[src/rtl/mul8_ha_pkg.sv]
// Shared constants and helpers for the 8x8 approximate multiplier final adder.
// Row groups are carried as {b,t} pairs; row_val folds one pair into its row value.
package mul8_ha_pkg;

  localparam int ROWS    = 4;
  localparam int ROW_T_W = 9;
  localparam int ROW_B_W = 7;
  localparam int ROW_W   = 10;
  localparam int RAW_W   = 17;
  // Partial sums R0+(R1<<2) reach 1019+4076 = 5095, so they need 13 bits.
  localparam int PART_W  = 13;

  typedef struct packed {
    logic [ROW_B_W-1:0] b;
    logic [ROW_T_W-1:0] t;
  } row_t;

  // R = t + (b << 2); max 511 + 508 = 1019, fits in ROW_W bits.
  function automatic logic [ROW_W-1:0] row_val(input row_t r);
    return {{(ROW_W-ROW_T_W){1'b0}}, r.t}
         + {{(ROW_W-ROW_B_W-2){1'b0}}, r.b, 2'b00};
  endfunction

endpackage

[src/rtl/mul8_ha_pipe_stage.sv]
// Generic valid/ready register slice: one entry, full throughput.
// Upstream may load whenever the slot is empty or the slot drains this cycle.
module mul8_ha_pipe_stage #(
  parameter int W = 8
) (
  input  logic         clk,
  input  logic         rst_n,
  input  logic         in_valid,
  output logic         in_ready,
  input  logic [W-1:0] in_data,
  output logic         out_valid,
  input  logic         out_ready,
  output logic [W-1:0] out_data
);

  logic         r_valid;
  logic [W-1:0] r_data;

  assign in_ready  = !r_valid | out_ready;
  assign out_valid = r_valid;
  assign out_data  = r_data;

  // Load a new entry (or go empty) whenever the slot is free; otherwise hold.
  always_ff @(posedge clk or negedge rst_n) begin
    if (!rst_n) begin
      r_valid <= 1'b0;
      r_data  <= '0;
    end else if (in_ready) begin
      r_valid <= in_valid;
      if (in_valid) begin
        r_data <= in_data;
      end
    end
  end

endmodule

[src/rtl/mul8_ha_array_final_adder.sv]
// Final adder of the 8x8 approximate multiplier's half-adder array.
// Stage 1 forms two partial sums, stage 2 forms the 17-bit raw sum and
// saturates it to OUT_W bits. Optional macro MUL8_HA_MAC_EN adds a running
// accumulator of the unsaturated raw sums (acc_clr / out_acc ports).
module mul8_ha_array_final_adder
  import mul8_ha_pkg::*;
#(
  parameter int OUT_W = 16
`ifdef MUL8_HA_MAC_EN
  ,
  parameter int ACC_W = 32
`endif
) (
  input  logic               clk,
  input  logic               rst_n,
  input  logic               in_valid,
  output logic               in_ready,
  input  logic [ROW_T_W-1:0] ha_array_0_t,
  input  logic [ROW_B_W-1:0] ha_array_0_b,
  input  logic [ROW_T_W-1:0] ha_array_1_t,
  input  logic [ROW_B_W-1:0] ha_array_1_b,
  input  logic [ROW_T_W-1:0] ha_array_2_t,
  input  logic [ROW_B_W-1:0] ha_array_2_b,
  input  logic [ROW_T_W-1:0] ha_array_3_t,
  input  logic [ROW_B_W-1:0] ha_array_3_b,
  output logic               out_valid,
  input  logic               out_ready,
  output logic [OUT_W-1:0]   out_product,
  output logic               out_ovf
`ifdef MUL8_HA_MAC_EN
  ,
  input  logic               acc_clr,
  output logic [ACC_W-1:0]   out_acc
`endif
);

`ifdef MUL8_HA_MAC_EN
  localparam int S1_W = 2*PART_W + 1;
`else
  localparam int S1_W = 2*PART_W;
`endif
  localparam int S2_W = OUT_W + 1;

  // ---- row values ----
  row_t             w_row  [ROWS];
  logic [ROW_W-1:0] w_rval [ROWS];

  assign w_row[0] = row_t'{b: ha_array_0_b, t: ha_array_0_t};
  assign w_row[1] = row_t'{b: ha_array_1_b, t: ha_array_1_t};
  assign w_row[2] = row_t'{b: ha_array_2_b, t: ha_array_2_t};
  assign w_row[3] = row_t'{b: ha_array_3_b, t: ha_array_3_t};

  generate
    for (genvar gi = 0; gi < ROWS; gi++) begin : g_row
      assign w_rval[gi] = row_val(w_row[gi]);
    end
  endgenerate

  // ---- stage 1: pairwise partial sums ----
  logic [PART_W-1:0] w_p01;
  logic [PART_W-1:0] w_p23;
  logic [S1_W-1:0]   w_s1_in_data;
  logic [S1_W-1:0]   w_s1_data;
  logic              w_s1_valid;
  logic              w_s1_in_ready;
  logic              w_s2_in_ready;

  assign w_p01 = PART_W'(w_rval[0]) + (PART_W'(w_rval[1]) << 2);
  assign w_p23 = PART_W'(w_rval[2]) + (PART_W'(w_rval[3]) << 2);

`ifdef MUL8_HA_MAC_EN
  // The clear flag rides with its entry so it applies to that product only.
  assign w_s1_in_data = {acc_clr, w_p23, w_p01};
`else
  assign w_s1_in_data = {w_p23, w_p01};
`endif

  mul8_ha_pipe_stage #(.W(S1_W)) u_stage1 (
    .clk       (clk),
    .rst_n     (rst_n),
    .in_valid  (in_valid),
    .in_ready  (w_s1_in_ready),
    .in_data   (w_s1_in_data),
    .out_valid (w_s1_valid),
    .out_ready (w_s2_in_ready),
    .out_data  (w_s1_data)
  );

  assign in_ready = w_s1_in_ready;

  // ---- stage 2: raw sum and saturation ----
  logic [PART_W-1:0] w_s1_p01;
  logic [PART_W-1:0] w_s1_p23;
  logic [RAW_W-1:0]  w_sum;
  logic [OUT_W-1:0]  w_sat_product;
  logic              w_sat_ovf;
  logic [S2_W-1:0]   w_s2_data;

  assign w_s1_p01 = w_s1_data[PART_W-1:0];
  assign w_s1_p23 = w_s1_data[2*PART_W-1:PART_W];
  assign w_sum    = RAW_W'(w_s1_p01) + (RAW_W'(w_s1_p23) << 4);

  generate
    if (OUT_W >= RAW_W) begin : g_no_sat
      // Raw sum always fits; overflow cannot happen.
      assign w_sat_ovf     = 1'b0;
      assign w_sat_product = OUT_W'(w_sum);
    end else begin : g_sat
      assign w_sat_ovf     = |w_sum[RAW_W-1:OUT_W];
      assign w_sat_product = w_sat_ovf ? {OUT_W{1'b1}} : w_sum[OUT_W-1:0];
    end
  endgenerate

  mul8_ha_pipe_stage #(.W(S2_W)) u_stage2 (
    .clk       (clk),
    .rst_n     (rst_n),
    .in_valid  (w_s1_valid),
    .in_ready  (w_s2_in_ready),
    .in_data   ({w_sat_ovf, w_sat_product}),
    .out_valid (out_valid),
    .out_ready (out_ready),
    .out_data  (w_s2_data)
  );

  assign out_ovf     = w_s2_data[S2_W-1];
  assign out_product = w_s2_data[OUT_W-1:0];

`ifdef MUL8_HA_MAC_EN
  // ---- accumulator, advanced in lock-step with stage 2 loads ----
  logic             w_s1_clr;
  logic [ACC_W-1:0] r_acc;

  assign w_s1_clr = w_s1_data[2*PART_W];

  // Load or add the raw (unsaturated) sum as the entry moves into stage 2.
  always_ff @(posedge clk or negedge rst_n) begin
    if (!rst_n) begin
      r_acc <= '0;
    end else if (w_s1_valid && w_s2_in_ready) begin
      r_acc <= w_s1_clr ? ACC_W'(w_sum) : r_acc + ACC_W'(w_sum);
    end
  end

  assign out_acc = r_acc;
`endif

endmodule

[config.mk]
export PLATFORM = ihp-sg13g2
export DESIGN_NAME = mul8_ha_array_final_adder
export DESIGN_NICKNAME = d
export VERILOG_FILES = /design/src/rtl/mul8_ha_pkg.sv /design/src/rtl/mul8_ha_pipe_stage.sv /design/src/rtl/mul8_ha_array_final_adder.sv
export SDC_FILE = /design/constraint.sdc
export NUM_CORES = 1
export LEC_CHECK = 0
export BUFFER_PORTS_ARGS = -buffer_cell sg13g2_buf_1
export CAP_MARGIN = 15
export CORE_MARGIN = 20
export CORE_UTILIZATION = 35
export DETAILED_ROUTE_END_ITERATION = 10
export GPL_TIMING_DRIVEN = 0
export HOLD_SLACK_MARGIN = 0.02
export RECOVER_POWER = 25
export SLEW_MARGIN = 20
export SYNTH_ARGS = -nofsm -noshare
export SYNTH_HDL_FRONTEND = slang
export SYNTH_SLANG_ARGS = --single-unit
export TNS_END_PERCENT = 100
[constraint.sdc]
create_clock -name clk -period 6.6 [get_ports clk]
set_clock_uncertainty 0.2 [all_clocks]
set_input_delay 0.33 -clock clk [delete_from_list [all_inputs] [get_ports clk]]
set_output_delay 0.33 -clock clk [all_outputs]
set_load 0.01 [all_outputs]
[ihp-sg13g2_excerpts/config.mk]
# Excerpt of ihp-sg13g2/config.mk
# The design's config.mk overrides what is set with ?=.
export DONT_USE_CELLS += \
sg13g2_lgcp_1 \
sg13g2_sighold \
sg13g2_slgcp_1 \
sg13g2_dfrbp_2
export CORE_MARGIN ?= 17.5
export PLACE_DENSITY ?= 0.65
export MIN_ROUTING_LAYER    ?= Metal2
export MAX_ROUTING_LAYER    ?= Metal5
[ihp-sg13g2_excerpts/tech.lef]
# Excerpt of ihp-sg13g2/lef/sg13g2_tech.lef
LAYER Metal1
  TYPE ROUTING ;
  DIRECTION HORIZONTAL ;
  PITCH 0.42 ;
  WIDTH 0.16 ;
END Metal1
LAYER Metal2
  TYPE ROUTING ;
  DIRECTION VERTICAL ;
  PITCH 0.48 ;
  WIDTH 0.20 ;
END Metal2
LAYER Metal3
  TYPE ROUTING ;
  DIRECTION HORIZONTAL ;
  PITCH 0.42 ;
  WIDTH 0.20 ;
END Metal3
LAYER Metal4
  TYPE ROUTING ;
  DIRECTION VERTICAL ;
  PITCH 0.48 ;
  WIDTH 0.20 ;
END Metal4
LAYER Metal5
  TYPE ROUTING ;
  DIRECTION HORIZONTAL ;
  PITCH 0.42 ;
  WIDTH 0.20 ;
END Metal5
# Excerpt of ihp-sg13g2/lef/sg13g2_stdcell.lef
SITE CoreSite
  CLASS CORE ;
  SIZE 0.48 BY 3.78 ;
END CoreSite
[ihp-sg13g2_excerpts/setRC.tcl]
# Excerpt of ihp-sg13g2/setRC.tcl
# kohm/um and pF/um, for estimates until the routed wires are extracted.
set_layer_rc -layer Metal2 -resistance 2.53519E-03 -capacitance 1.69121E-04
set_layer_rc -layer Metal3 -resistance 1.54329E-03 -capacitance 1.82832E-04
set_layer_rc -layer Metal4 -resistance 6.31424E-04 -capacitance 1.66454E-04
set_layer_rc -layer Metal5 -resistance 6.84051E-04 -capacitance 8.57431E-05
set_wire_rc -signal -resistance 2.07259E-03 -capacitance 1.73072E-04
set_wire_rc -clock -resistance 2.48603E-03 -capacitance 1.44812E-04
[ihp-sg13g2_excerpts/cells.lib]
/* Excerpt of the cell library that the flow read, with its values unchanged. Cells: for some kinds
   of gate, the type with the most total area after synthesis (run 1). Some cells of the worst setup
   path after layout (run 1) are included. Some of that path's arcs have their delay table, in full.
   Where several tables fit an arc's edges, the slowest sets its delay; tables that set no delay on
   this path are left out. Other cells, attributes and tables are omitted. */
/* ihp-sg13g2/lib/sg13g2_stdcell_typ_1p20V_25C.lib */
library (sg13g2_stdcell_typ_1p20V_25C) {
  delay_model : table_lookup;
  capacitive_load_unit (1,pf);
  leakage_power_unit : "1pW";
  time_unit : "1ns";
  voltage_unit : "1V";
  input_threshold_pct_fall : 50;
  input_threshold_pct_rise : 50;
  nom_temperature : 25;
  nom_voltage : 1.2;
  output_threshold_pct_fall : 50;
  output_threshold_pct_rise : 50;
  slew_lower_threshold_pct_fall : 20;
  slew_lower_threshold_pct_rise : 20;
  slew_upper_threshold_pct_fall : 80;
  slew_upper_threshold_pct_rise : 80;
  operating_conditions (sg13g2_stdcell_typ_1p20V_25C) {
    process : 1;
    temperature : 25;
    voltage : 1.2;
  }
  lu_table_template (TIMING_DELAY_7x7ds1) {
    variable_1 : input_net_transition;
    variable_2 : total_output_net_capacitance;
  }
  cell (sg13g2_dfrbpq_1) {
    area : 48.9888;
    cell_leakage_power : 510.516;
    pin (Q) {
      direction : "output";
      function : "IQ";
      max_capacitance : 0.3;
    }
    pin (CLK) {
      direction : "input";
      capacitance : 0.00276968;
      rise_capacitance : 0.00296935;
      fall_capacitance : 0.00253673;
    }
    pin (D) {
      direction : "input";
      capacitance : 0.00141962;
      rise_capacitance : 0.00140953;
      fall_capacitance : 0.00142972;
    }
    pin (RESET_B) {
      direction : "input";
      capacitance : 0.00508666;
      rise_capacitance : 0.00509659;
      fall_capacitance : 0.00507838;
    }
    ff (IQ,IQN) {
      clear : "RESET_B'";
      clocked_on : "CLK";
      next_state : "D";
    }
  }
  cell (sg13g2_nand2_1) {
    area : 7.2576;
    pin (Y) {
      direction : "output";
      function : "!(A*B)";
      max_capacitance : 0.3;
      timing () {
        related_pin : "B";
        timing_sense : negative_unate;
        timing_type : combinational;
        cell_fall (TIMING_DELAY_7x7ds1) {
          index_1 ("0.0186, 0.0966, 0.174, 0.3294, 0.6408, 1.263, 2.5074");
          index_2 ("0.001, 0.0234, 0.039, 0.0648, 0.108, 0.18, 0.3");
          values ( \
            "0.0350609, 0.128175, 0.191859, 0.297118, 0.473446, 0.766725, 1.25585", \
            "0.0596944, 0.16506, 0.229528, 0.335047, 0.5114, 0.805367, 1.2942", \
            "0.0739712, 0.196359, 0.264002, 0.370969, 0.547623, 0.84148, 1.33094", \
            "0.0923331, 0.247586, 0.323694, 0.43819, 0.618674, 0.913244, 1.40263", \
            "0.116725, 0.327295, 0.421046, 0.55329, 0.750662, 1.05624, 1.54838", \
            "0.151386, 0.445147, 0.56843, 0.735453, 0.970356, 1.31214, 1.83084", \
            "0.202186, 0.606791, 0.781096, 1.00635, 1.30755, 1.72415, 2.31785" \
          );
        }
      }
    }
    pin (A) {
      direction : "input";
      capacitance : 0.00288593;
      rise_capacitance : 0.00292764;
      fall_capacitance : 0.00284422;
    }
    pin (B) {
      direction : "input";
      capacitance : 0.00297812;
      rise_capacitance : 0.00309603;
      fall_capacitance : 0.0028602;
    }
  }
  cell (sg13g2_nor4_1) {
    area : 10.8864;
    pin (Y) {
      direction : "output";
      function : "!(A+B+C+D)";
      max_capacitance : 0.3;
      timing () {
        related_pin : "C";
        timing_sense : negative_unate;
        timing_type : combinational;
        cell_rise (TIMING_DELAY_7x7ds1) {
          index_1 ("0.0186, 0.0966, 0.174, 0.3294, 0.6408, 1.263, 2.5074");
          index_2 ("0.001, 0.0234, 0.039, 0.0648, 0.108, 0.18, 0.3");
          values ( \
            "0.0976314, 0.364548, 0.54786, 0.850522, 1.35733, 2.20188, 3.60953", \
            "0.121566, 0.390387, 0.574334, 0.877756, 1.38513, 2.22972, 3.63807", \
            "0.138547, 0.414868, 0.598958, 0.902999, 1.41077, 2.25563, 3.66303", \
            "0.163263, 0.464243, 0.65016, 0.954189, 1.46602, 2.3075, 3.71508", \
            "0.196513, 0.553397, 0.750414, 1.06015, 1.56927, 2.41505, 3.82401", \
            "0.248166, 0.692321, 0.918785, 1.25439, 1.78005, 2.62844, 4.03674", \
            "0.331906, 0.897811, 1.17703, 1.5711, 2.1554, 3.04668, 4.46944" \
          );
        }
      }
    }
    pin (A) {
      direction : "input";
      capacitance : 0.00298675;
      rise_capacitance : 0.0029524;
      fall_capacitance : 0.00302109;
    }
    pin (B) {
      direction : "input";
      capacitance : 0.003003;
      rise_capacitance : 0.00299387;
      fall_capacitance : 0.00301212;
    }
    pin (C) {
      direction : "input";
      capacitance : 0.00297233;
      rise_capacitance : 0.00298617;
      fall_capacitance : 0.00295848;
    }
    pin (D) {
      direction : "input";
      capacitance : 0.00283259;
      rise_capacitance : 0.00292446;
      fall_capacitance : 0.00274073;
    }
  }
  cell (sg13g2_o21ai_1) {
    area : 9.072;
    cell_leakage_power : 126.64;
    pin (Y) {
      direction : "output";
      function : "!((A1+A2)*B1)";
      max_capacitance : 0.3;
    }
    pin (A1) {
      direction : "input";
      capacitance : 0.00337155;
      rise_capacitance : 0.00346418;
      fall_capacitance : 0.00327892;
    }
    pin (A2) {
      direction : "input";
      capacitance : 0.0033406;
      rise_capacitance : 0.00352754;
      fall_capacitance : 0.00315366;
    }
    pin (B1) {
      direction : "input";
      capacitance : 0.00320963;
      rise_capacitance : 0.00329962;
      fall_capacitance : 0.00311964;
    }
  }
  cell (sg13g2_xnor2_1) {
    area : 14.5152;
    cell_leakage_power : 194.767;
    pin (Y) {
      direction : "output";
      function : "!(A^B)";
      max_capacitance : 0.3;
      timing () {
        related_pin : "A";
        timing_sense : positive_unate;
        timing_type : combinational;
        when : "B";
        cell_rise (TIMING_DELAY_7x7ds1) {
          index_1 ("0.0186, 0.0966, 0.174, 0.3294, 0.6408, 1.263, 2.5074");
          index_2 ("0.001, 0.0234, 0.039, 0.0648, 0.108, 0.18, 0.3");
          values ( \
            "0.0729248, 0.140903, 0.184162, 0.255574, 0.375121, 0.574498, 0.906366", \
            "0.10391, 0.172873, 0.216345, 0.287862, 0.407449, 0.606753, 0.939012", \
            "0.125105, 0.195179, 0.238819, 0.31038, 0.43007, 0.62939, 0.961544", \
            "0.155739, 0.228027, 0.271689, 0.343391, 0.463161, 0.66248, 0.994477", \
            "0.198068, 0.277419, 0.320882, 0.392566, 0.512153, 0.711541, 1.04369", \
            "0.25358, 0.345386, 0.390384, 0.462101, 0.581458, 0.78095, 1.11214", \
            "0.325783, 0.438232, 0.486742, 0.560578, 0.68154, 0.882217, 1.21422" \
          );
        }
      }
    }
    pin (A) {
      direction : "input";
      capacitance : 0.00562179;
      rise_capacitance : 0.00565498;
      fall_capacitance : 0.0055886;
    }
    pin (B) {
      direction : "input";
      capacitance : 0.00508831;
      rise_capacitance : 0.00510961;
      fall_capacitance : 0.00506701;
    }
  }
}
**Word level (Yosys, flattened, before mapping)**

Index checks and enable logic that the tools add are counted.

- Flip-flop bits (word level): 45
- Output and inout port bits: 19
- Input bits: 68
- Logic and storage cells: 18

- Add/subtract/negate cells: 7
- Multiplexer cells: 1
- Reductions and logical operators: 4
- Bitwise gates (word level): 2

Operator list:

| kind | number |
|---|---|
| $add A9 B9 Y10 | 4 |
| $add A10 B12 Y13 | 2 |
| $add A13 B17 Y17 | 1 |
| $mux W16 | 1 |
| $reduce_and A2 Y1 | 2 |
| $logic_not A1 Y1 | 2 |
| $or A1 B1 Y1 | 2 |

**Longest topological paths before layout**

Gate-level depths: netlist (run 1).

- Depth after elaboration: 4
- Depth in mapped cells: 14
- Depth with buffers taken out: 12

**Cells and area by module**

From an unflattened synthesis (run 1), not the netlist that was laid out.

- Cells, all modules: 538
- Area, all modules: 7790.9 sq um

By module, submodules not included:

| module | cells an instance | area each (sq um) | sequential area each (sq um) | times used |
|---|---|---|---|---|
| mul8_ha_array_final_adder | 440 | 4575.8 | 0.0 | 1 |
| mul8_ha_pipe_stage at u_stage1 | 59 | 1954.1 | 1322.7 | 1 |
| mul8_ha_pipe_stage at u_stage2 | 39 | 1261.0 | 881.8 | 1 |

**Worst setup path before layout (run 1)**

OpenSTA, ideal clock, no wires.

- Kind: input to register
- From: in ha_array_3_t[3]
- To: reg u_stage1.r_data[24] (netlist: u_stage1.out_data[24])
- Required time: 6.277 ns
- Arrival: 2.055 ns
- Buffers on the path: 0
- Stages: 12
- Library setup time: 0.123 ns
- Setup slack: 4.222 ns
- Cells stage by stage: xor2_1 -> xnor2_1 -> xnor2_1 -> a22oi_1 -> a221oi_1 -> o21ai_1 -> nand3_1 -> a221oi_1 -> nor2_2 -> nor4_2 -> or4_1 -> o21ai_1

- Longest elaborated chain between the ends: 2

RTL lines:

| what | RTL line | source |
|---|---|---|
| start: declaration | mul8_ha_array_final_adder.sv:24 | `input logic [ROW_T_W-1:0] ha_array_3_t,` |
| $add A9 B9 Y10 | mul8_ha_pkg.sv:21 | `+ {{(ROW_W-ROW_B_W-2){1'b0}}, r.b, 2'b00};` |
| $add A10 B12 Y13 | mul8_ha_array_final_adder.sv:69 | `assign w_p23 = PART_W'(w_rval[2]) + (PART_W'(w_rval[3]) << 2);` |
| end signal: assignment | mul8_ha_pipe_stage.sv:31 | `r_data <= in_data;` |
| end: declaration | mul8_ha_pipe_stage.sv:17 | `logic [W-1:0] r_data;` |

No other way between the ends.
A chain may end at the register's enable or synchronous reset.

**Final worst setup path (run 1)**

- From: in ha_array_0_b[1]
- To: reg u_stage1.r_data[11] (netlist: u_stage1.out_data[11])

- Longest elaborated chain between the ends: 2

RTL lines:

| what | RTL line | source |
|---|---|---|
| start: declaration | mul8_ha_array_final_adder.sv:19 | `input logic [ROW_B_W-1:0] ha_array_0_b,` |
| $add A9 B9 Y10 | mul8_ha_pkg.sv:21 |  |
| $add A10 B12 Y13 | mul8_ha_array_final_adder.sv:68 | `assign w_p01 = PART_W'(w_rval[0]) + (PART_W'(w_rval[1]) << 2);` |

No other way between the ends.

**The excerpt's cells in the synthesized netlist (run 1)**

Cells by type:

| library cell | number | total area (sq um) |
|---|---|---|
| dfrbpq_1 | 45 | 2204.5 |
| xnor2_1 | 71 | 1030.6 |
| o21ai_1 | 45 | 408.2 |
| nand2_1 | 56 | 406.4 |
| nor4_1 | 5 | 54.4 |
| types not in the excerpt (31) | 281 | 2782.4 |
| all cells | 503 | 6886.6 |

**Worst setup path after layout (run 1), arc by arc**

Loads are pin plus wire capacitance. Wire resistance can move a delay away from a plain table lookup.

- Kind: input to register
- Arrival at the input port: 0.3300 ns

Arc by arc:

| library cell | pins | edges | input wire delay (ns) | input slew (ns) | fanout | output load (pF) | arc delay (ns) | output arrival (ns) |
|---|---|---|---|---|---|---|---|---|
| buf_1 | A->X | rise->rise | 0.0000 | 0.0001 | 3 | 0.0144 | 0.0808 | 0.4108 |
| xnor2_1 | A->Y | rise->rise | 0.0001 | 0.0660 | 1 | 0.0057 | 0.1060 | 0.5170 |
| xnor2_1 | B->Y | rise->rise | 0.0000 | 0.0807 | 4 | 0.0198 | 0.1866 | 0.7037 |
| nand3_1 | B->Y | rise->fall | 0.0002 | 0.1900 | 3 | 0.0114 | 0.1740 | 0.8778 |
| nor2b_1 | B_N->Y | fall->fall | 0.0001 | 0.1308 | 1 | 0.0042 | 0.1093 | 0.9872 |
| or4_1 | B->X | fall->fall | 0.0000 | 0.0510 | 2 | 0.0103 | 0.2284 | 1.2157 |
| a21oi_2 | A1->Y | fall->rise | 0.0001 | 0.0638 | 2 | 0.0121 | 0.0910 | 1.3068 |
| buf_1 | A->X | rise->rise | 0.0001 | 0.0791 | 8 | 0.0373 | 0.1798 | 1.4867 |
| nand2_1 | B->Y | rise->fall | 0.0004 | 0.1573 | 4 | 0.0210 | 0.1767 | 1.6638 |
| a22oi_1 | A2->Y | fall->rise | 0.0002 | 0.1537 | 1 | 0.0049 | 0.1300 | 1.7940 |
| o21ai_1 | A2->Y | rise->fall | 0.0000 | 0.0869 | 3 | 0.0168 | 0.1336 | 1.9276 |
| a221oi_1 | A1->Y | fall->rise | 0.0003 | 0.1250 | 2 | 0.0184 | 0.3001 | 2.2280 |
| mux2_1 | S->X | rise->fall | 0.0004 | 0.2853 | 1 | 0.0062 | 0.2305 | 2.4589 |
| nor4_1 | C->Y | fall->rise | 0.0001 | 0.0431 | 1 | 0.0017 | 0.1139 | 2.5729 |

- Arrival: 2.5729 ns
- Required time: 6.4339 ns
- Setup slack: 3.8610 ns

==> reports/metrics.csv, run 1 <==
metric,value,unit
total power draw,1.11,mW
die area,32500,µm²
Max Fclk,365,MHz
sequential area share after synthesis,32.0,%
Worst EP required,6430,ps
Via-to-Cell Ratio,5.85,
pins over their fanout limit,0,
Num CTS Buffers,9,
NetSw,0.332,mW
"commonest non-fill, non-tap cell in the layout",buf_1,
Min Hold Slack,82.4,ps
# diodes,0,
status,"finished, final reports clean",
"antenna viol nets, final",0,
core box area,19000,µm²
Min-Delay Path Class,reg2reg,
most frequent cells in the layout,"buf_1 (119), xnor2_1 (71), nand2_1 (56)",
# Post-CTS Setup Buffers,0,
"Data arrival, critical path",2570,ps
CP Capture Type,register,
Hold EP,u_stage2.out_data[16]$_DFFE_PN0P_,
worst r2r src,u_stage1.out_data[13]$_DFFE_PN0P_,
Finished Layout Cells,617,
Top Ports,87,
WL Metal2,7360,µm
die width,180,µm
CTS resizes,0,
Clk network pwr share,15.3,%
routed wl Metal3,5840,µm
Total GRT Usage,5.59,%
Yosys reg bits,45,
layout cell share with drive strength beyond 1,3.89,%
post-route clock period utilization,41.5,%
"Slowest-stage cell, CP",a221oi_1,
hold path cells,2,
Worst-Skew Late Latency,170,ps
Routed WL,13500,µm
Max Cap Viol,0,
Final Hold Fails,0,
CTS Root Cell,buf_8,
Simple-Gate Fraction of Synth Area,22.2,%
XOR/XNOR Fraction of Synth Area,20.2,%
Metal4 WL,273,µm
part of the power in registers,48.3,%
vias in the first global route,3717,
reg2reg path depth,15,
worst path cell trace,buf_1 > xnor2_1 > xnor2_1 > nand3_1 > nor2b_1 > or4_1 > a21oi_2 > buf_1 > nand2_1 > a22oi_1 > o21ai_1 > a221oi_1 > mux2_1 > nor4_1,
Reg2Reg Setup Slack,3910,ps
Die Height,180,µm
switching portion of total power,29.9,%
post-synthesis mux area share,1.87,%
Reg-to-Reg End,u_stage2.out_data[8]$_DFFE_PN0P_,
placed cell count,605,
# port buffers,83,
largest net degree at the start of global routing,9,
total grt overflow,0,
Crit Path Category,in2reg,
Max Slew Vio Count,0,
crit path time final,2740,ps
RSZ-0062 raised after global routing,false,
H-tree depth,3,
Post-CTS Hold Fix Bufs,0,
pwr dens,141,nW/µm²
Synth cell types,36,
synth warn,1,
Mapped Avg Cell Area,13.7,µm²
CTS sink cnt,45,
DR pass1 iterations,4,
Slew @ Worst Pin,285,ps
Max Root-Sink Buffers,2,
Slew headroom,88.6,%
Worst Hold Launch,u_stage2.out_data[16]$_DFFE_PN0P_,
Final GP Congestion,0.529,
syn_nets,571,
site row count,36,
WL/cell,21.8,µm
peak supply drop,1.82,mV
via count,3611,
Initial Util,36.2,%
Setup Viol. Count Final,0,
P_int,0.777,mW
CTS tree,done,
mapped cell area,6890,µm²
DR top layer,Metal4,
max incr delay on CP,300,ps
crit path max fanout,8,
largest family of logic cells by synthesized area,simple AND/OR/NAND/NOR gates,
combinational share of power,36.5,%
initial antenna violation count,0,
Worst-path clk slew,30,ps
number of nets in the layout,684,
DRC violations left,0,
area delta synth->final,14.1,%
Compound-Gate Fraction of Synth Area,18.6,%
first-pass GRT wire length,21700,µm
aggregate negative setup slack,0,ps
leakage power,731,nW
n_taps,0,
Syn Inst Count,503,
startpoint types,input pin,
Iter 0 DRT Violations,145,
sum of net half-perimeters after detailed placement,11500,µm
Final Util,41.3,%
-- power by group through the flow --
stage	Sequential (mW)	Clock, mW	Combinational [mW]
after global routing	0.544	0.183	0.458
after CTS	0.536	0.173	0.409
after floorplan	0.537	0	0.296
final	0.536	0.169	0.405
after detailed placement	0.539	0	0.407
after global placement	0.536	0	0.391
-- how the worst max path moves through the flow --
stage,startpoint,end,slack [ps],depth (start not counted)
global route,ha_array_0_b[1],u_stage1.out_data[11]$_DFFE_PN0P_,3680,14
global placement,ha_array_0_b[1],u_stage1.out_data[11]$_DFFE_PN0P_,3890,13
CTS,u_stage1.out_data[13]$_DFFE_PN0P_,u_stage2.out_data[2]$_DFFE_PN0P_,3930,15
detailed placement,ha_array_0_b[1],u_stage1.out_data[11]$_DFFE_PN0P_,3760,14
finish,ha_array_0_b[1],u_stage1.out_data[11]$_DFFE_PN0P_,3860,14
floorplan,ha_array_3_t[3],u_stage1.out_data[24]$_DFFE_PN0P_,4220,12
-- cell families (layout without fill, tap and decap cells) --
logic type	after synthesis	in the layout
muxes	7	7
xor gates and xnor gates	96	96
and+or+nand+nor	176	176
DFF	45	45
AOI/OAI and AO/OA	124	124
buffers and inverters	55	169
-- registers in the layout (all words and copies together), names as in the netlist --
name,count
u_stage1.out_data,26
u_stage2.out_data,17
u_stage1.out_valid,1
u_stage2.out_valid,1
-- cells in the mapped netlist --
library cell | number | share of area (%)
a21o_1 | 15 | 2.8
a21oi_1 | 29 | 3.8
a21oi_2 | 1 | 0.21
a221oi_1 | 10 | 2.1
a22oi_1 | 24 | 3.8
and2_1 | 13 | 1.7
and3_1 | 1 | 0.18
and4_1 | 1 | 0.21
buf_1 | 17 | 1.8
buf_2 | 1 | 0.13
buf_8 | 1 | 0.34
dfrbpq_1 | 45 | 32
inv_1 | 36 | 2.8
mux2_1 | 6 | 1.6
mux2_2 | 1 | 0.29
nand2_1 | 56 | 5.9
nand2_2 | 1 | 0.16
nand2b_1 | 7 | 0.92
nand3_1 | 13 | 1.7
nand3b_1 | 2 | 0.37
nand4_1 | 4 | 0.63
nor2_1 | 41 | 4.3
nor2_2 | 1 | 0.16
nor2b_1 | 7 | 0.92
nor3_1 | 10 | 1.3
nor3_2 | 1 | 0.24
nor4_1 | 5 | 0.79
nor4_2 | 2 | 0.63
o21ai_1 | 45 | 5.9
or2_1 | 1 | 0.13
or2_2 | 4 | 0.63
or3_1 | 2 | 0.37
or3_2 | 2 | 0.42
or4_1 | 2 | 0.42
xnor2_1 | 71 | 15
xor2_1 | 25 | 5.3
-- layer usage --
layer   vias to the layer above  track usage, %
Metal1                     1971               -
Metal2                     1584            14.6
Metal3                       56            8.42
Metal4                        0          0.0412
Metal5                        -               0
-- area by class of cell --
cell class | count | area (µm²)
plain buffers | 19 | 156
flip-flops and latches | 45 | 2200
repair buffers | 102 | 740
clock buffers | 9 | 212
inverters | 36 | 196
multi-input cells | 403 | 4330
fillers | 1213 | 11200
clock inverters | 3 | 16.3
-- per-stage QoR --
step / instance area (µm²) / worst slack, ps
2_1_floorplan: 6890 / 4220
3_3_place_gp: 7490 / 3890
3_5_place_dp: 7630 / 3760
4_1_cts: 7860 / 3930
5_1_grt: 7860 / 3680
6_report: 7860 / 3860
-- worst max-delay path, delay by kind of cell --
family | cells | cell delay [ps]
XOR/XNOR | 2 | 300
AND/OR/NAND/NOR | 5 | 800
multiplexers | 1 | 230
AO/OA/AOI/OAI | 4 | 650
buffers and inverters | 2 | 260
No activity file was read; power rests on OpenSTA's default activity.
==> run 2, diff against run 1 <==
--- a/config.mk
+++ b/config.mk
@@ -5,6 +5,7 @@
 export SDC_FILE = /design/constraint.sdc
 export NUM_CORES = 1
 export LEC_CHECK = 0
+export ABC_AREA = 1
 export BUFFER_PORTS_ARGS = -buffer_cell sg13g2_buf_1
 export CAP_MARGIN = 15
 export CORE_MARGIN = 20
==> constraint.sdc (replaced) <==
create_clock -name clk -period 2.4 [get_ports clk]
set_clock_uncertainty 0.2 [all_clocks]
set_input_delay 0.12 -clock clk [delete_from_list [all_inputs] [get_ports clk]]
set_output_delay 0.12 -clock clk [all_outputs]
set_load 0.01 [all_outputs]
==> reports/metrics.csv, run 2 <==
metric,value,unit,change
max incr delay on CP,220,ps,-80 ps
Largest register FFs,26,,unchanged
crit path time final,2200,ps,
Synth top area share,35.1,%,+3.1 points
Max Slew Vio Count,0,,unchanged
Synth cell types,22,,-39%
pwr dens,359,nW/µm²,+150%
P_int,1.86,mW,+140%
leakage power,640,nW,-12%
RSZ-0062 raised after global routing,false,,
"antenna viol nets, final",0,,unchanged
CTS resizes,0,,unchanged
total grt overflow,0,,unchanged
die area,30300,µm²,-6.9%
number of nets in the layout,683,,-0.15%
Synth Flop Type,dfrbpq_1,,
reg2reg path depth,19,,+4
NetSw,0.763,mW,+130%
area delta synth->final,16.3,%,
Final GP Congestion,0.539,,+1.9%
Setup crit start,u_stage1.out_data[5]$_DFFE_PN0P_,,
vias in the first global route,3338,,-10%
pins over their fanout limit,0,,unchanged
n_taps,0,,unchanged
initial antenna violation count,0,,unchanged
synth warn,1,,unchanged
core box area,17100,µm²,-9.8%
mapped cell area,6280,µm²,-8.8%
layout cell share with drive strength beyond 1,6.33,%,+2.4 points
CP Capture Type,register,,
WL Metal2,6010,µm,-18%
CTS tree,done,,
sum of net half-perimeters after detailed placement,9690,µm,-16%
Crit Path Category,reg2reg,,
cell with the most instances after synthesis,nand2_1,,
aggregate negative setup slack,0,ps,unchanged
first-pass GRT wire length,18600,µm,-14%
Min-Delay Path Class,in2async,,
top post-synthesis cells by count,"nand2_1 (145), nor2_1 (47), dfrbpq_1 (45), inv_1 (41), a21oi_1 (39)",,
Worst-Skew Late Latency,230,ps,+60 ps
Top Ports,87,,unchanged
part of the power in registers,52.8,%,+4.5 points
largest cells by area after synthesis,"dfrbpq_1 (35%), nand2_1 (17%), xor2_1 (8.1%)",,
Worst EP required,2310,ps,-4120 ps
WL/cell,18.3,µm,-16%
Via-to-Cell Ratio,5.12,,-12%
Slew headroom,90.3,%,+1.7 points
# Post-CTS Setup Buffers,0,,unchanged
Clk network pwr share,11.5,%,-3.8 points
site row count,34,,-5.6%
Reg2Reg Setup Slack,200,ps,-3710 ps
startpoint types,register,,
Initial Util,36.6,%,+0.40 points
Mapped Avg Cell Area,12.7,µm²,-7.1%
"commonest non-fill, non-tap cell in the layout",nand2_1,,
syn_nets,562,,-1.6%
Reg-to-Reg End,u_stage2.out_data[7]$_DFFE_PN0P_,,
DR pass1 iterations,4,,unchanged
CTS Root Cell,buf_4,,
Iter 0 DRT Violations,103,,-29%
Setup Viol. Count Final,0,,unchanged
Die Height,174,µm,-3.5%
worst path cell trace,xor2_1 > nand2_2 > nand2_2 > nand2_2 > nand2_2 > nand2_2 > nand2_2 > nand2_2 > nand2_2 > nand2_2 > nand2b_2 > nand2b_2 > a21oi_2 > nand3_1 > xnor2_1 > nor2_2 > buf_8 > buf_1 > a21oi_2,,
crit path max fanout,8,,unchanged
CTS sink cnt,45,,unchanged
combinational share of power,35.8,%,-0.7 points
routed wl Metal3,5160,µm,-12%
Worst-path clk slew,50,ps,+20 ps
worst r2r src,u_stage1.out_data[5]$_DFFE_PN0P_,,
# diodes,0,,unchanged
largest net degree at the start of global routing,9,,unchanged
"CP delay by family, top",simple AND/OR/NAND/NOR gates,,
crit path capture,u_stage2.out_data[7]$_DFFE_PN0P_,,
Metal4 WL,134,µm,-51%
Max Fclk,454,MHz,
Total GRT Usage,5.15,%,-0.44 points
Syn Inst Count,494,,-1.8%
Max Root-Sink Buffers,2,,unchanged
die width,174,µm,-3.5%
Yosys reg bits,45,,unchanged
peak supply drop,5.22,mV,+190%
dominant cell type by area after synthesis,dfrbpq_1,,
post-route clock period utilization,91.8,%,
# port buffers,86,,+3.6%
most frequent cells in the layout,"nand2_1 (145), buf_1 (107), nor2_1 (47)",,
Slew @ Worst Pin,242,ps,-43.3 ps
WP buf/inv,2,,unchanged
status,"finished, final reports clean",,
Final Hold Fails,0,,unchanged
Num CTS Buffers,9,,unchanged
"Data arrival, critical path",2110,ps,-460 ps
Stages on worst setup path,19,,+5
"Slowest-stage cell, CP",buf_1,,
switching portion of total power,29.1,%,-0.86 points
DRC violations left,0,,unchanged
sequential area share after synthesis,35.1,%,+3.1 points
via count,3155,,-13%
Critical Path Most Common Cell,nand2_2,,
Max Cap Viol,0,,unchanged
Routed WL,11300,µm,-16%
Post-CTS Hold Fix Bufs,9,,+9
H-tree depth,3,,unchanged
Final Util,42.6,%,+1.3 points
[run 2: cell count changes after synthesis, sizes merged, moves of 12 or more]
cell	change
o21ai	-31
a21o	-13
a22oi	-24
buf	-12
nand3	+15
a21oi	+19
xnor2	-38
nand2	+104
[run 2: worst min path at each step]
stage,from,endpoint,slack (ps),cells past startpoint
6_report,rst_n,u_stage1.out_data[8]$_DFFE_PN0P_,40,2
5_1_grt,rst_n,u_stage1.out_data[8]$_DFFE_PN0P_,40,2
4_1_cts,ha_array_0_b[0],u_stage1.out_data[2]$_DFFE_PN0P_,30,5
3_5_place_dp,u_stage2.out_data[16]$_DFFE_PN0P_,u_stage2.out_data[16]$_DFFE_PN0P_,80,2
3_3_place_gp,u_stage2.out_data[16]$_DFFE_PN0P_,u_stage2.out_data[16]$_DFFE_PN0P_,80,2
2_1_floorplan,rst_n,u_stage1.out_data[0]$_DFFE_PN0P_,20,0
[run 2: final cells by class]
type | instances | area, µm²
Buffer | 7 | 67.1
Clock buffer | 9 | 131
Clock inverter | 3 | 16.3
Fill cell | 1122 | 9840
Inverter | 41 | 223
Multi-Input combinational cell | 401 | 3790
Sequential cell | 45 | 2200
Timing Repair Buffer | 110 | 880
[run 2: cell families after synthesis]
logic type      count (synthesis)  synth area share [%]
compound gates                 65                  10.4
xor+xnor                       68                  15.7
buf+inv                        48                  4.62
flops                          45                  35.1
mux                             2                 0.578
simple gates                  266                  33.6
[run 2: layer usage]
layer	vias up	part of all wire, %	GRT usage, %
Metal3	26	46	8.46
Metal4	0	1.2	0
Metal5	-	0	0
Metal2	1299	53	12.6
Metal1	1830	-	-
[run 2: power by group through the flow]
| stage | sequential (mW) | combinational [mW] | clock [mW] |
|---|---|---|---|
| after global placement | 1.40 | 0.920 | 0 |
| after detailed placement | 1.40 | 0.946 | 0 |
| after global routing | 1.41 | 1.07 | 0.337 |
| final | 1.39 | 0.939 | 0.301 |
| after CTS | 1.39 | 0.960 | 0.310 |
| after floorplan | 1.40 | 0.690 | 0 |
[run 2: through the flow]
stage | instances | area, µm² | worst slack, ps | total power, mW | hold WS (ps)
6_report | 616 | 7310 | 197 | 2.63 | 35.5
2_1_floorplan | 494 | 6280 | 624 | 2.09 | 17.0
3_3_place_gp | 580 | 6910 | 495 | 2.32 | 77.2
3_5_place_dp | 595 | 7020 | 211 | 2.35 | 79.8
4_1_cts | 616 | 7310 | 196 | 2.66 | 29.3
5_1_grt | 616 | 7310 | 8.73 | 2.81 | 36.1
==> run 3, diff against run 2 <==
--- a/config.mk
+++ b/config.mk
@@ -8,6 +8,7 @@
 export ABC_AREA = 1
 export BUFFER_PORTS_ARGS = -buffer_cell sg13g2_buf_1
 export CAP_MARGIN = 15
+export CORE_ASPECT_RATIO = 0.5
 export CORE_MARGIN = 20
 export CORE_UTILIZATION = 35
 export DETAILED_ROUTE_END_ITERATION = 10
==> reports/metrics.csv, run 3 (synthesized netlist as in run 2, its figures left out) <==
metric,value,unit,change
Max Slew Vio Count,0,,unchanged
peak supply drop,8.14,mV,+56%
P_int,2.00,mW,+7.6%
combinational share of power,33.6,%,-2.2 points
Max Fclk,466,MHz,+2.6%
Setup Viol. Count Final,0,,unchanged
core box area,17200,µm²,about the same
DRC violations left,0,,unchanged
Crit Path Category,reg2reg,,
area delta synth->final,17.3,%,
Final Hold Fails,0,,unchanged
total power draw,2.81,mW,+6.8%
CTS sink cnt,45,,unchanged
Reg-to-Reg End,u_stage2.out_data[2]$_DFFE_PN0P_,,
aggregate negative setup slack,0,ps,unchanged
Initial Util,36.6,%,about the same
most frequent cells in the layout,"nand2_1 (145), buf_1 (105), nor2_1 (47)",,
hold path cells,2,,
n_taps,0,,unchanged
Max Root-Sink Buffers,2,,unchanged
placed cell count,594,,-0.17%
Slew @ Worst Pin,242,ps,-0.510 ps
post-route clock period utilization,89.4,%,-2.4 points
sum of net half-perimeters after detailed placement,9810,µm,+1.2%
die width,229,µm,+32%
Clk network pwr share,16.8,%,+5.3 points
"antenna viol nets, final",0,,unchanged
Total GRT Usage,5.18,%,+0.028 points
die area,30900,µm²,+2.1%
Worst-Skew Late Latency,170,ps,-60 ps
Worst-path clk slew,30,ps,-20 ps
NetSw,0.802,mW,+5.1%
"commonest non-fill, non-tap cell in the layout",nand2_1,,
initial antenna violation count,0,,unchanged
total grt overflow,0,,unchanged
Final Util,43.0,%,+0.33 points
number of nets in the layout,681,,-0.29%
CTS Root Cell,buf_8,,
Die Height,135,µm,-23%
DR pass1 iterations,4,,unchanged
status,"finished, final reports clean",,
Via-to-Cell Ratio,5.12,,-0.12%
Slew headroom,90.4,%,about the same
RSZ-0062 raised after global routing,false,,
Worst EP required,2250,ps,-60 ps
Min Hold Slack,81.1,ps,+45.6 ps
worst r2r src,u_stage1.out_data[14]$_DFFE_PN0P_,,
first-pass GRT wire length,19000,µm,+2.2%
vias in the first global route,3303,,-1.0%
Finished Layout Cells,614,,-0.32%
"Data arrival, critical path",2000,ps,-110 ps
Metal4 WL,70,µm,-48%
H-tree depth,3,,unchanged
crit path time final,2150,ps,-56.5 ps
Iter 0 DRT Violations,116,,+13%
crit path capture,u_stage2.out_data[2]$_DFFE_PN0P_,,
Num CTS Buffers,9,,unchanged
DP Worst Slack,134,ps,-77.4 ps
# port buffers,86,,unchanged
routed wl Metal3,4770,µm,-7.4%
post-route cell area,7370,µm²,+0.82%
via count,3141,,-0.44%
fin worst setup slack,254,ps,+56.5 ps
pwr dens,381,nW/µm²,+6.0%
Setup crit start,u_stage1.out_data[14]$_DFFE_PN0P_,,
WL/cell,18.8,µm,+2.6%
Top Ports,87,,unchanged
WL Metal2,6710,µm,+12%
Max Cap Viol,0,,unchanged
Final GP Congestion,0.497,,-7.8%
part of the power in registers,49.6,%,-3.2 points
startpoint types,register,,
Reg2Reg Setup Slack,250,ps,+60 ps
Min-Delay Path Class,reg2reg,,
layout cell share with drive strength beyond 1,6.51,%,+0.18 points
# diodes,0,,unchanged
largest net degree at the start of global routing,9,,unchanged
CP Capture Type,register,,
Routed WL,11600,µm,+2.2%
crit path max fanout,8,,unchanged
reg2reg path depth,19,,unchanged
Largest register FFs,26,,unchanged
site row count,24,,-29%
switching portion of total power,28.6,%,-0.48 points
pins over their fanout limit,0,,unchanged
CTS tree,done,,
leakage power,636,nW,-0.74%
cell area after placement,7010,µm²,-0.10%
## run 3: power by group through the flow
stage	Combinational [mW]	Sequential (mW)	Clock, mW
5_1_grt	1.07	1.41	0.501
4_1_cts	0.961	1.39	0.481
3_3_place_gp	0.924	1.40	0
3_5_place_dp	0.949	1.40	0
6_report	0.942	1.39	0.470
2_1_floorplan	0.690	1.40	0
## run 3: worst min path at each step
stage                                      startpoint  slack, ps                                 to
floorplan                                       rst_n         20   u_stage1.out_data[0]$_DFFE_PN0P_
global placement    u_stage2.out_data[16]$_DFFE_PN0P_         80  u_stage2.out_data[16]$_DFFE_PN0P_
detailed placement  u_stage2.out_data[16]$_DFFE_PN0P_         80  u_stage2.out_data[16]$_DFFE_PN0P_
CTS                 u_stage2.out_data[16]$_DFFE_PN0P_         80  u_stage2.out_data[16]$_DFFE_PN0P_
global route        u_stage2.out_data[16]$_DFFE_PN0P_        110  u_stage2.out_data[16]$_DFFE_PN0P_
finish              u_stage2.out_data[16]$_DFFE_PN0P_         80  u_stage2.out_data[16]$_DFFE_PN0P_
## run 3: worst max-delay path, cell delays in order (launching register included)
cell and delay (ps):
dfrbpq_1 200, xor2_1 160, nand2_2 70, nand2_2 50, nand2_2 50, nand2_2 40
nand2_2 50, nand2_2 50, nand2_2 50, nand2_2 50, nand2_2 50, nand2b_2 40
nand2b_2 60, a21oi_2 100, nand3_1 130, xnor2_1 140, nor2_2 170, buf_8 130
buf_2 160, a21oi_2 80
## run 3: area by class of cell
cell class / count / area (µm²)
repair buffers: 108 / 858
plain buffers: 7 / 67.1
inverters: 41 / 223
flip-flops and latches: 45 / 2200
multi-input cells: 401 / 3790
clock inverters: 3 / 16.3
fillers: 1131 / 9790
clock buffers: 9 / 212
## run 3: repair_timing
action | 4_1_cts | 5_1_grt
setup endpoints to repair | 0 | 8
hold endpoints to repair | 8 | 0
setup buffers | 0 | 0
resized for setup | 0 | 1
hold buffers | 8 | 0
## run 3: routing by layer
| metal | up-vias | part of all wire, % | track usage (%) |
|---|---|---|---|
| Metal5 | - | 0 | 0 |
| Metal4 | 0 | 0.61 | 0 |
| Metal3 | 18 | 41 | 8.18 |
| Metal2 | 1296 | 58 | 13.1 |
| Metal1 | 1827 | - | - |
